### config.mk
export PLATFORM = asap7
export DESIGN_NAME = fetch_unit_flat
export DESIGN_NICKNAME = d
export VERILOG_FILES = /design/src/rtl/fetch_unit_if.sv /design/src/rtl/fetch_unit.sv /design/src/flat_wrapper.sv
export SDC_FILE = /design/constraint.sdc
export NUM_CORES = 2
export LEC_CHECK = 0
export BUFFER_PORTS_ARGS = -buffer_cell BUFx2_ASAP7_75t_R
export CAP_MARGIN = 20
export CORE_UTILIZATION = 57
export CORNER = TC
export DETAILED_ROUTE_END_ITERATION = 12
export PLACE_DENSITY = 0.75
export SETUP_SLACK_MARGIN = 2.0
export SYNTH_ARGS = -nofsm -noshare
export SYNTH_HDL_FRONTEND = slang
export SYNTH_SLANG_ARGS = --single-unit
### constraint.sdc
# times in ps, capacitances in fF
create_clock -name clk -period 605 [get_ports clk]
set_input_delay 90.75 -clock clk [delete_from_list [all_inputs] [get_ports clk]]
set_output_delay 90.75 -clock clk [all_outputs]
set_load 0.5 [all_outputs]
### src/rtl/fetch_unit_if.sv
// Bundles the fetch stage's control, training, instruction-memory and IF/ID signals.
// The slave modport is the fetch unit's view; master is the surrounding pipeline.
interface fetch_unit_if;
  logic        stall_i;
  logic        redirect_i;
  logic [31:0] redirect_pc_i;
  logic        update_en_i;
  logic [31:0] update_pc_i;
  logic        update_taken_i;
  logic [31:0] update_target_i;
  logic [31:0] imem_addr_o;
  logic [31:0] imem_rdata_i;
  logic [31:0] instruction_o;
  logic [31:0] pc_o;
  logic        br_pred_o;

  modport master (
    output stall_i, redirect_i, redirect_pc_i,
    output update_en_i, update_pc_i, update_taken_i, update_target_i,
    output imem_rdata_i,
    input  imem_addr_o, instruction_o, pc_o, br_pred_o
  );

  modport slave (
    input  stall_i, redirect_i, redirect_pc_i,
    input  update_en_i, update_pc_i, update_taken_i, update_target_i,
    input  imem_rdata_i,
    output imem_addr_o, instruction_o, pc_o, br_pred_o
  );
endinterface

### src/rtl/fetch_unit.sv
// Instruction-fetch stage: owns the PC and predicts taken branches with a
// direct-mapped 2-bit BHT plus BTB, trained by execute-stage resolution.
module fetch_unit #(
  parameter logic [31:0] RESET_PC    = 32'h0000_0000,
  parameter int          BHT_ENTRIES = 16
) (
  input  logic          clk,
  input  logic          reset_n,
  fetch_unit_if.slave   bus
);
  localparam int IDX_W = $clog2(BHT_ENTRIES);
  localparam int TAG_W = 30 - IDX_W;

  logic [31:0]      r_pc;
  logic             r_valid  [BHT_ENTRIES];
  logic [1:0]       r_bht    [BHT_ENTRIES];
  logic [TAG_W-1:0] r_tag    [BHT_ENTRIES];
  logic [31:0]      r_target [BHT_ENTRIES];

  logic [IDX_W-1:0] w_idx;
  logic [TAG_W-1:0] w_tag;
  logic             w_hit;
  logic             w_pred;
  logic [31:0]      w_next_pc;
  logic [31:0]      w_redirect_pc;
  logic [31:0]      w_u_pc;
  logic [31:0]      w_u_target;
  logic [IDX_W-1:0] w_u_idx;
  logic [TAG_W-1:0] w_u_tag;
  logic             w_u_hit;

  assign bus.imem_addr_o   = r_pc;
  assign bus.pc_o          = r_pc;
  assign bus.instruction_o = bus.imem_rdata_i;
  assign bus.br_pred_o     = w_pred;

  // Lookup and training decode; addresses are word-aligned by masking the low bits.
  always_comb begin
    w_redirect_pc = bus.redirect_pc_i & 32'hFFFF_FFFC;
    w_u_pc        = bus.update_pc_i & 32'hFFFF_FFFC;
    w_u_target    = bus.update_target_i & 32'hFFFF_FFFC;
    w_idx         = r_pc[IDX_W+1:2];
    w_tag         = r_pc[31:IDX_W+2];
    w_hit         = r_valid[w_idx] && (r_tag[w_idx] == w_tag);
    w_pred        = w_hit && r_bht[w_idx][1];
    w_u_idx       = w_u_pc[IDX_W+1:2];
    w_u_tag       = w_u_pc[31:IDX_W+2];
    w_u_hit       = r_valid[w_u_idx] && (r_tag[w_u_idx] == w_u_tag);
  end

  // Next-PC selection: redirect beats stall, stall beats prediction.
  always_comb begin
    w_next_pc = r_pc + 32'd4;
    if (bus.redirect_i) begin
      w_next_pc = w_redirect_pc;
    end else if (bus.stall_i) begin
      w_next_pc = r_pc;
    end else if (w_pred) begin
      w_next_pc = r_target[w_idx];
    end else begin
      w_next_pc = r_pc + 32'd4;
    end
  end

  // Program counter register.
  always_ff @(posedge clk or negedge reset_n) begin
    if (!reset_n) begin
      r_pc <= {RESET_PC[31:2], 2'b00};
    end else begin
      r_pc <= w_next_pc;
    end
  end

  // Predictor training; lookups in the same cycle see the pre-update contents.
  always_ff @(posedge clk or negedge reset_n) begin
    if (!reset_n) begin
      for (int i = 0; i < BHT_ENTRIES; i++) begin
        r_valid[i]  <= 1'b0;
        r_bht[i]    <= 2'b01;
        r_tag[i]    <= {TAG_W{1'b0}};
        r_target[i] <= 32'h0000_0000;
      end
    end else if (bus.update_en_i) begin
      if (w_u_hit) begin
        if (bus.update_taken_i) begin
          if (r_bht[w_u_idx] != 2'b11) begin
            r_bht[w_u_idx] <= r_bht[w_u_idx] + 2'b01;
          end
          r_target[w_u_idx] <= w_u_target;
        end else if (r_bht[w_u_idx] != 2'b00) begin
          r_bht[w_u_idx] <= r_bht[w_u_idx] - 2'b01;
        end
      end else if (bus.update_taken_i) begin
        r_valid[w_u_idx]  <= 1'b1;
        r_tag[w_u_idx]    <= w_u_tag;
        r_target[w_u_idx] <= w_u_target;
        r_bht[w_u_idx]    <= 2'b10;
      end
    end
  end
endmodule
### src/flat_wrapper.sv
// flat-port wrapper written by rule: the top's interface ports become plain ports
module fetch_unit_flat 
#(
  parameter logic [31:0] RESET_PC    = 32'h0000_0000,
  parameter int          BHT_ENTRIES = 16
)
  (clk, reset_n, bus_stall_i, bus_redirect_i, bus_redirect_pc_i, bus_update_en_i, bus_update_pc_i, bus_update_taken_i, bus_update_target_i, bus_imem_rdata_i, bus_imem_addr_o, bus_instruction_o, bus_pc_o, bus_br_pred_o);
  fetch_unit_if bus_i ();
  input  logic clk;
  input  logic reset_n;
  input wire logic [$bits(bus_i.stall_i)-1:0] bus_stall_i;
  input wire logic [$bits(bus_i.redirect_i)-1:0] bus_redirect_i;
  input wire logic [$bits(bus_i.redirect_pc_i)-1:0] bus_redirect_pc_i;
  input wire logic [$bits(bus_i.update_en_i)-1:0] bus_update_en_i;
  input wire logic [$bits(bus_i.update_pc_i)-1:0] bus_update_pc_i;
  input wire logic [$bits(bus_i.update_taken_i)-1:0] bus_update_taken_i;
  input wire logic [$bits(bus_i.update_target_i)-1:0] bus_update_target_i;
  input wire logic [$bits(bus_i.imem_rdata_i)-1:0] bus_imem_rdata_i;
  output wire logic [$bits(bus_i.imem_addr_o)-1:0] bus_imem_addr_o;
  output wire logic [$bits(bus_i.instruction_o)-1:0] bus_instruction_o;
  output wire logic [$bits(bus_i.pc_o)-1:0] bus_pc_o;
  output wire logic [$bits(bus_i.br_pred_o)-1:0] bus_br_pred_o;
  assign bus_i.stall_i = bus_stall_i;
  assign bus_i.redirect_i = bus_redirect_i;
  assign bus_i.redirect_pc_i = bus_redirect_pc_i;
  assign bus_i.update_en_i = bus_update_en_i;
  assign bus_i.update_pc_i = bus_update_pc_i;
  assign bus_i.update_taken_i = bus_update_taken_i;
  assign bus_i.update_target_i = bus_update_target_i;
  assign bus_i.imem_rdata_i = bus_imem_rdata_i;
  assign bus_imem_addr_o = bus_i.imem_addr_o;
  assign bus_instruction_o = bus_i.instruction_o;
  assign bus_pc_o = bus_i.pc_o;
  assign bus_br_pred_o = bus_i.br_pred_o;
  fetch_unit #(.RESET_PC(RESET_PC), .BHT_ENTRIES(BHT_ENTRIES)) u_core (.clk(clk), .reset_n(reset_n), .bus(bus_i));
endmodule
# ---- Yosys cells after proc, flatten, opt, wreduce, memory -nomap -nowiden
# Index checks and enable logic that the tools add are counted.
dict set report op_classes {
  add_sub_neg 3
  n_lt_le_gt_ge 3
  n_eq_ne 5
  muxes 41
  bitwise_logic 7
  n_reduce_logical 10
}
# op count
set ops {}
lappend ops {{$bwmux W512} 1}
lappend ops {{$bwmux W416} 1}
lappend ops {{$mux W32} 11}
lappend ops {{$bmux W26 S4} 2}
lappend ops {{$mux W26} 5}
lappend ops {{$bmux W32 S4} 1}
lappend ops {{$demux W32 S4} 1}
lappend ops {{$demux W26 S4} 1}
lappend ops {{$bwmux W32} 2}
lappend ops {{$eq A26 B26 Y1} 2}
lappend ops {{$add A32 B3 Y32 const B} 1}
lappend ops {{$or A16 B16 Y16} 2}
lappend ops {{$and A16 B16 Y16} 1}
lappend ops {{$bmux W2 S4} 2}
lappend ops {{$not A16 Y16} 1}
lappend ops {{$ge A5 B5 Y1 const B} 2}
lappend ops {{$mux W2} 5}
lappend ops {{$not A4 Y5} 2}
lappend ops {{$bmux W1 S4} 2}
lappend ops {{$demux W2 S4} 1}
lappend ops {{$reduce_bool A2 Y1} 3}
lappend ops {{$lt A5 B1 Y1 const B} 1}
lappend ops {{$mux W1} 5}
lappend ops {{$demux W1 S4} 1}
lappend ops {{10 further kinds} 13}
dict set report word_totals {
  reg_bits 1008
  inputBits 134
  output_inout_bits 97
  wordCells 134
}

# ---- Logic depth before layout (Yosys ltp)
dict set report logic_depth {
  depth_word 10
  ltp_mapped 16
}

# ---- Worst setup path before layout
# OpenSTA, ideal clock, no wires.
dict set report synth_path {
  path_kind {input-to-reg}
  startpoint {in bus_update_pc_i[3]}
  endpoint {reg u_core.r_bht[25] in the netlist's numbering}
  setup_time_ps 18.9
  arrival_ps 577.7
  required_ps 586.1
  path_slack_ps 8.4
  stages 16
  path_buffers 7
  cell_sequence {BUFx2 BUFx2 BUFx2 BUFx2 BUFx2 NAND2x1 OAI22x1 OR3x1 AND4x1 NAND2x1 OR5x1 OR2x2 BUFx3 BUFx3 NAND3x1 OA21x2}
}
dict set report synth_between {
  elab_chain_cells 9
}
# element line_no
set synth_rtl {}
lappend synth_rtl {{start, declared} flat_wrapper.sv:15} ;# input wire logic [$bits(bus_i.update_pc_i)-1:0] bus_update_pc_i;
lappend synth_rtl {{$not A4 Y5 (implied by the code) (*)} --}
lappend synth_rtl {{$bmux W2 S4 (tied with other cells)} --}
lappend synth_rtl {{$mux W2 (implied by the code) / $logic_and A1 B1 Y1 (equally long branches)} --}
lappend synth_rtl {{$mux W2 (on tied branches)} --}
lappend synth_rtl {{$sub A2 B1 Y2 (tied with other cells)} fetch_unit.sv:91} ;# r_bht[w_u_idx] <= r_bht[w_u_idx] - 2'b01;
lappend synth_rtl {{$bwmux W32 (on tied branches)} {fetch_unit.sv:91, fetch_unit.sv:87}}
lappend synth_rtl {{$mux W32 (on tied branches)} {fetch_unit.sv:90, fetch_unit.sv:86}}
lappend synth_rtl {{$mux W32} fetch_unit.sv:85} ;# if (bus.update_taken_i) begin
lappend synth_rtl {{$mux W32} fetch_unit.sv:84} ;# if (w_u_hit) begin
lappend synth_rtl {{end signal, assigned by index} fetch_unit.sv:87} ;# r_bht[w_u_idx] <= r_bht[w_u_idx] + 2'b01;
lappend synth_rtl {{end signal, assigned by index} fetch_unit.sv:91}
lappend synth_rtl {{end, declared} fetch_unit.sv:16} ;# logic [1:0] r_bht [BHT_ENTRIES];
# Mark *: on every way between the ends. The rest lies on a longest branch, timed or not. The select of a mux whose other input is x is not followed.
# A chain may end at the register's enable or synchronous reset.

# ---- Final worst setup path
dict set report layout_path {
  startpoint {reg u_core.r_pc[3] (netlist: u_core.bus.imem_addr_o[3])}
  endpoint {out bus_br_pred_o}
}
dict set report layout_between {
  elab_chain_cells 7
}
# element line_no
set layout_rtl {}
lappend layout_rtl {{start, declared} fetch_unit.sv:14} ;# logic [31:0] r_pc;
lappend layout_rtl {{start signal, assigned} fetch_unit.sv:68} ;# r_pc <= {RESET_PC[31:2], 2'b00};
lappend layout_rtl {{start signal, assigned} fetch_unit.sv:70} ;# r_pc <= w_next_pc;
lappend layout_rtl {{$not A4 Y5 (implied by the code) (*)} {fetch_unit.sv:44, fetch_unit.sv:45}}
lappend layout_rtl {{$bmux W26 S4} fetch_unit.sv:44} ;# w_hit = r_valid[w_idx] && (r_tag[w_idx] == w_tag);
lappend layout_rtl {{$mux W26 (implied by the code) (2 in series)} fetch_unit.sv:44}
lappend layout_rtl {{$eq A26 B26 Y1} fetch_unit.sv:44}
lappend layout_rtl {{$logic_and A1 B1 Y1} fetch_unit.sv:44}
lappend layout_rtl {{$logic_and A1 B1 Y1 (*)} fetch_unit.sv:45} ;# w_pred = w_hit && r_bht[w_idx][1];
lappend layout_rtl {{end, declared} flat_wrapper.sv:22} ;# output wire logic [$bits(bus_i.br_pred_o)-1:0] bus_br_pred_o;
# Marked as above.

==> results.toml <==
[route]
ant_nets = 0
post_drt_wl_per_cell_microns = 3.211
drtPass1Iterations = 5
avgViaCountPerCell = 8.741
drtIter0Drc = 2070
wl_mm = 25.68
drc = 0
vias = 69920

[floorplan]
die_x_microns = 41.13
core_area_sq_um = 1520
initial_core_util_pct = 57.42
die_area_sq_um = 1692
rows = 144
fp.dieH_microns = 41.13
io_pins = 231

[timing]
fmaxAchievable_mhz = 1460
post-route-min-period_ps = 684.8
hold_viol_final = 0
finalMaxSlewViolations = 0
setup_ws_ps = -79.81
finalSetupViolations = 13
tightest_slew_ps = 304.0
fin_crit_sh_pct = 113.2
slew_headroom_pct = 5.012
rsz0062_at_grt = "true"
holdWs_ps = 8.883
skew_ps = 15.79

[power]
ir_drop_v = 0.003580
leakage_nw = 690.8
total_power_w = 0.005913
power_density_nw_per_um2 = 6123

[clock_tree]
cts_max_level = 2
cts-root-buf = "BUFx8"
cts_tree = "done"
clk_latency_ps = 118
path_clk_slew_ps = 19
cts.sink_count = 974
cts_max_path_buffers = 3
numCtsBuffers = 55

[worst_setup_path]
rr_worst_depth = 15
path_cells = "BUFx6f > INVx8 > BUFx3 > OA211x2 > OR3x1 > AND3x1 > OAI21x1 > AND4x1 > AND4x2 > AND4x1 > BUFx6f > BUFx2"
endpoint_kind = "primary output"
start_kind = "flip-flop"
cpPeakStageDelay_ps = 73
arrival_ps = 594
crit_fanout = 24
crit_slowest_cell = "DFFASRHQNx1"
worstSetupPathType = "reg -> out"
cp.required_ps = 514

[worst_hold_path]
hp-class = "in -> reg"
holdPathStages = 3

[layout]
diodes = 0
syn_to_final_growth_pct = 10.64
stdcell_area_sq_um = 965.7
final_layout_size_suffix_gt1_share_pct = 22.36
nets = 7726

[global_routing]
grt_pass1_vias = 59080
grt_pass1_wl_mm = 36.78
grt-ovfl-total = 0
track_usage_pct = 17.58
grt_max_degree = 206

[synthesis]
synth-seq-cells = 974
synth_seq_area_share_pct = 42.30
synth.area.top_cells = "DFFASRHQNx1 (42%), AO21x1 (12%), OA211x2 (6.1%)"
netlist_area_sq_um = 872.8
synth_cell_types = 42
synth_cells = 6607
yosysWarnings = 1
synthFlopType = "DFFASRHQNx1"
synth_common_cells = "AO21x1 (1155), DFFASRHQNx1 (974), BUFx2 (686)"
post-synth-top-area-fraction_pct = 42.30
avgSynthCellArea_sq_um = 0.1321
yosysMostFrequentCell = "AO21x1"
async_flop_share_pct = 100.0
yosysTopAreaCell = "DFFASRHQNx1"

[outcome]
outcome = "finished, violations left"
violations = "setup timing"

[place]
place.gp.congestion = 0.6314
place_area_sq_um = 939.0
port_buffers = 156
place_hpwl_mm = 16.83

[flow_run]
drv_cap = 0
==> metal layers <==
| metal | global-route usage (%) | vias up | routed length, microns | share of wire, % |
|---|---|---|---|---|
| M7 | 0.1594 | - | 26 | 0.10 |
| M2 | 39.95 | 38250 | 7174 | 28 |
| M3 | 35.93 | 7281 | 12480 | 49 |
| M5 | 4.305 | 51 | 1045 | 4.1 |
| M6 | 0.08385 | 6 | 26 | 0.10 |
| M4 | 6.106 | 754 | 4931 | 19 |
| M1 | - | 23580 | - | - |
==> worst max-delay path, delay by kind of cell, from the launching register on <==
family                 cells  cell delay [ps]
AND/OR/NAND/NOR            5              185
flip-flops                 1               73
buffers and inverters      5              129
AO/OA/AOI/OAI              2               65
==> flip-flops by register name (all words and copies together) (netlist names) <==
| register | flops |
|---|---|
| u_core.bus.imem_addr_o | 30 |
| u_core.r_bht | 32 |
| u_core.r_tag | 416 |
| u_core.r_target | 480 |
| u_core.r_valid | 16 |
==> cell type report <==
class / count / area [sq um]
clock buffers: 84 / 21.10
clock inverters: 19 / 2.654
fillers: 7939 / 554.3
inverters: 473 / 20.88
multi-input cells: 4455 / 431.6
flip-flops and latches: 974 / 369.2
well taps: 361 / 10.53
tie cells: 978 / 42.78
repair buffers: 655 / 66.97
==> report_power, final <==
| group | internal (W) | leakage [nW] | switching (W) |
|---|---|---|---|
| clock | 0.000745 | 35.0 | 0.000717 |
| sequential | 0.00221 | 175 | 0.000333 |
| combinational | 0.000984 | 481 | 0.000926 |
| total | 0.00394 | 691 | 0.00198 |
==> what timing repair did <==
item,in CTS,in global routing
pin swaps,2,6
endpoints found under the setup margin,1,19
hold endpoints to repair,39,0
hold buffers,3,0
gates resized for setup,21,5
setup buffers,6,2
cloned,2,0
==> cell usage in the layout (no fill, tap or decap), drive strengths merged, types with 202 or more instances in the layout <==
cell	n
AND2	257
AND3	549
AO21	1155
BUF	739
DFFASRHQN	974
INV	489
NAND2	454
NOR2	589
OA211	454
OR3	202
TIEHI	974
==> through the flow <==
step / TNS (ps) / utilization [%] / cells / worst slack, ps
after floorplan: 0 / - / 7583 / 8.382
after global placement: -911.3 / 61.77 / 7881 / -12.07
after detailed placement: -1398 / 61.77 / 7881 / -13.40
after CTS: -65.09 / 63.45 / 7995 / -65.09
after global routing: -107.7 / 63.53 / 7999 / -84.83
final: -127.6 / 63.53 / 7999 / -79.81
==> cells by family after synthesis <==
logic type	Yosys count	share of synthesized area (%)
buf+inv	1176	8.282
other cells	2	0.01002
xor+xnor	23	0.4243
compound gates	2170	25.80
simple gates	2262	23.18
flops	974	42.30
==> worst paths after layout <==
| path | from | endpoint | slack [ps] |
|---|---|---|---|
| worst max-delay path | u_core.bus.imem_addr_o[3] | bus_br_pred_o | -80 |
| worst min-delay path | bus_redirect_pc_i[21] | u_core.bus.imem_addr_o[21] | 9 |
| min in group asynchronous | reset_n | u_core.r_tag[62] | 17 |
| max in group asynchronous | reset_n | u_core.r_target[115] | 304 |
| worst min register to register | u_core.r_tag[26] | u_core.r_tag[26] | 62 |
| worst max register to register | u_core.bus.imem_addr_o[3] | u_core.bus.imem_addr_o[30] | -12 |
Power figures use the tool's default switching activity.
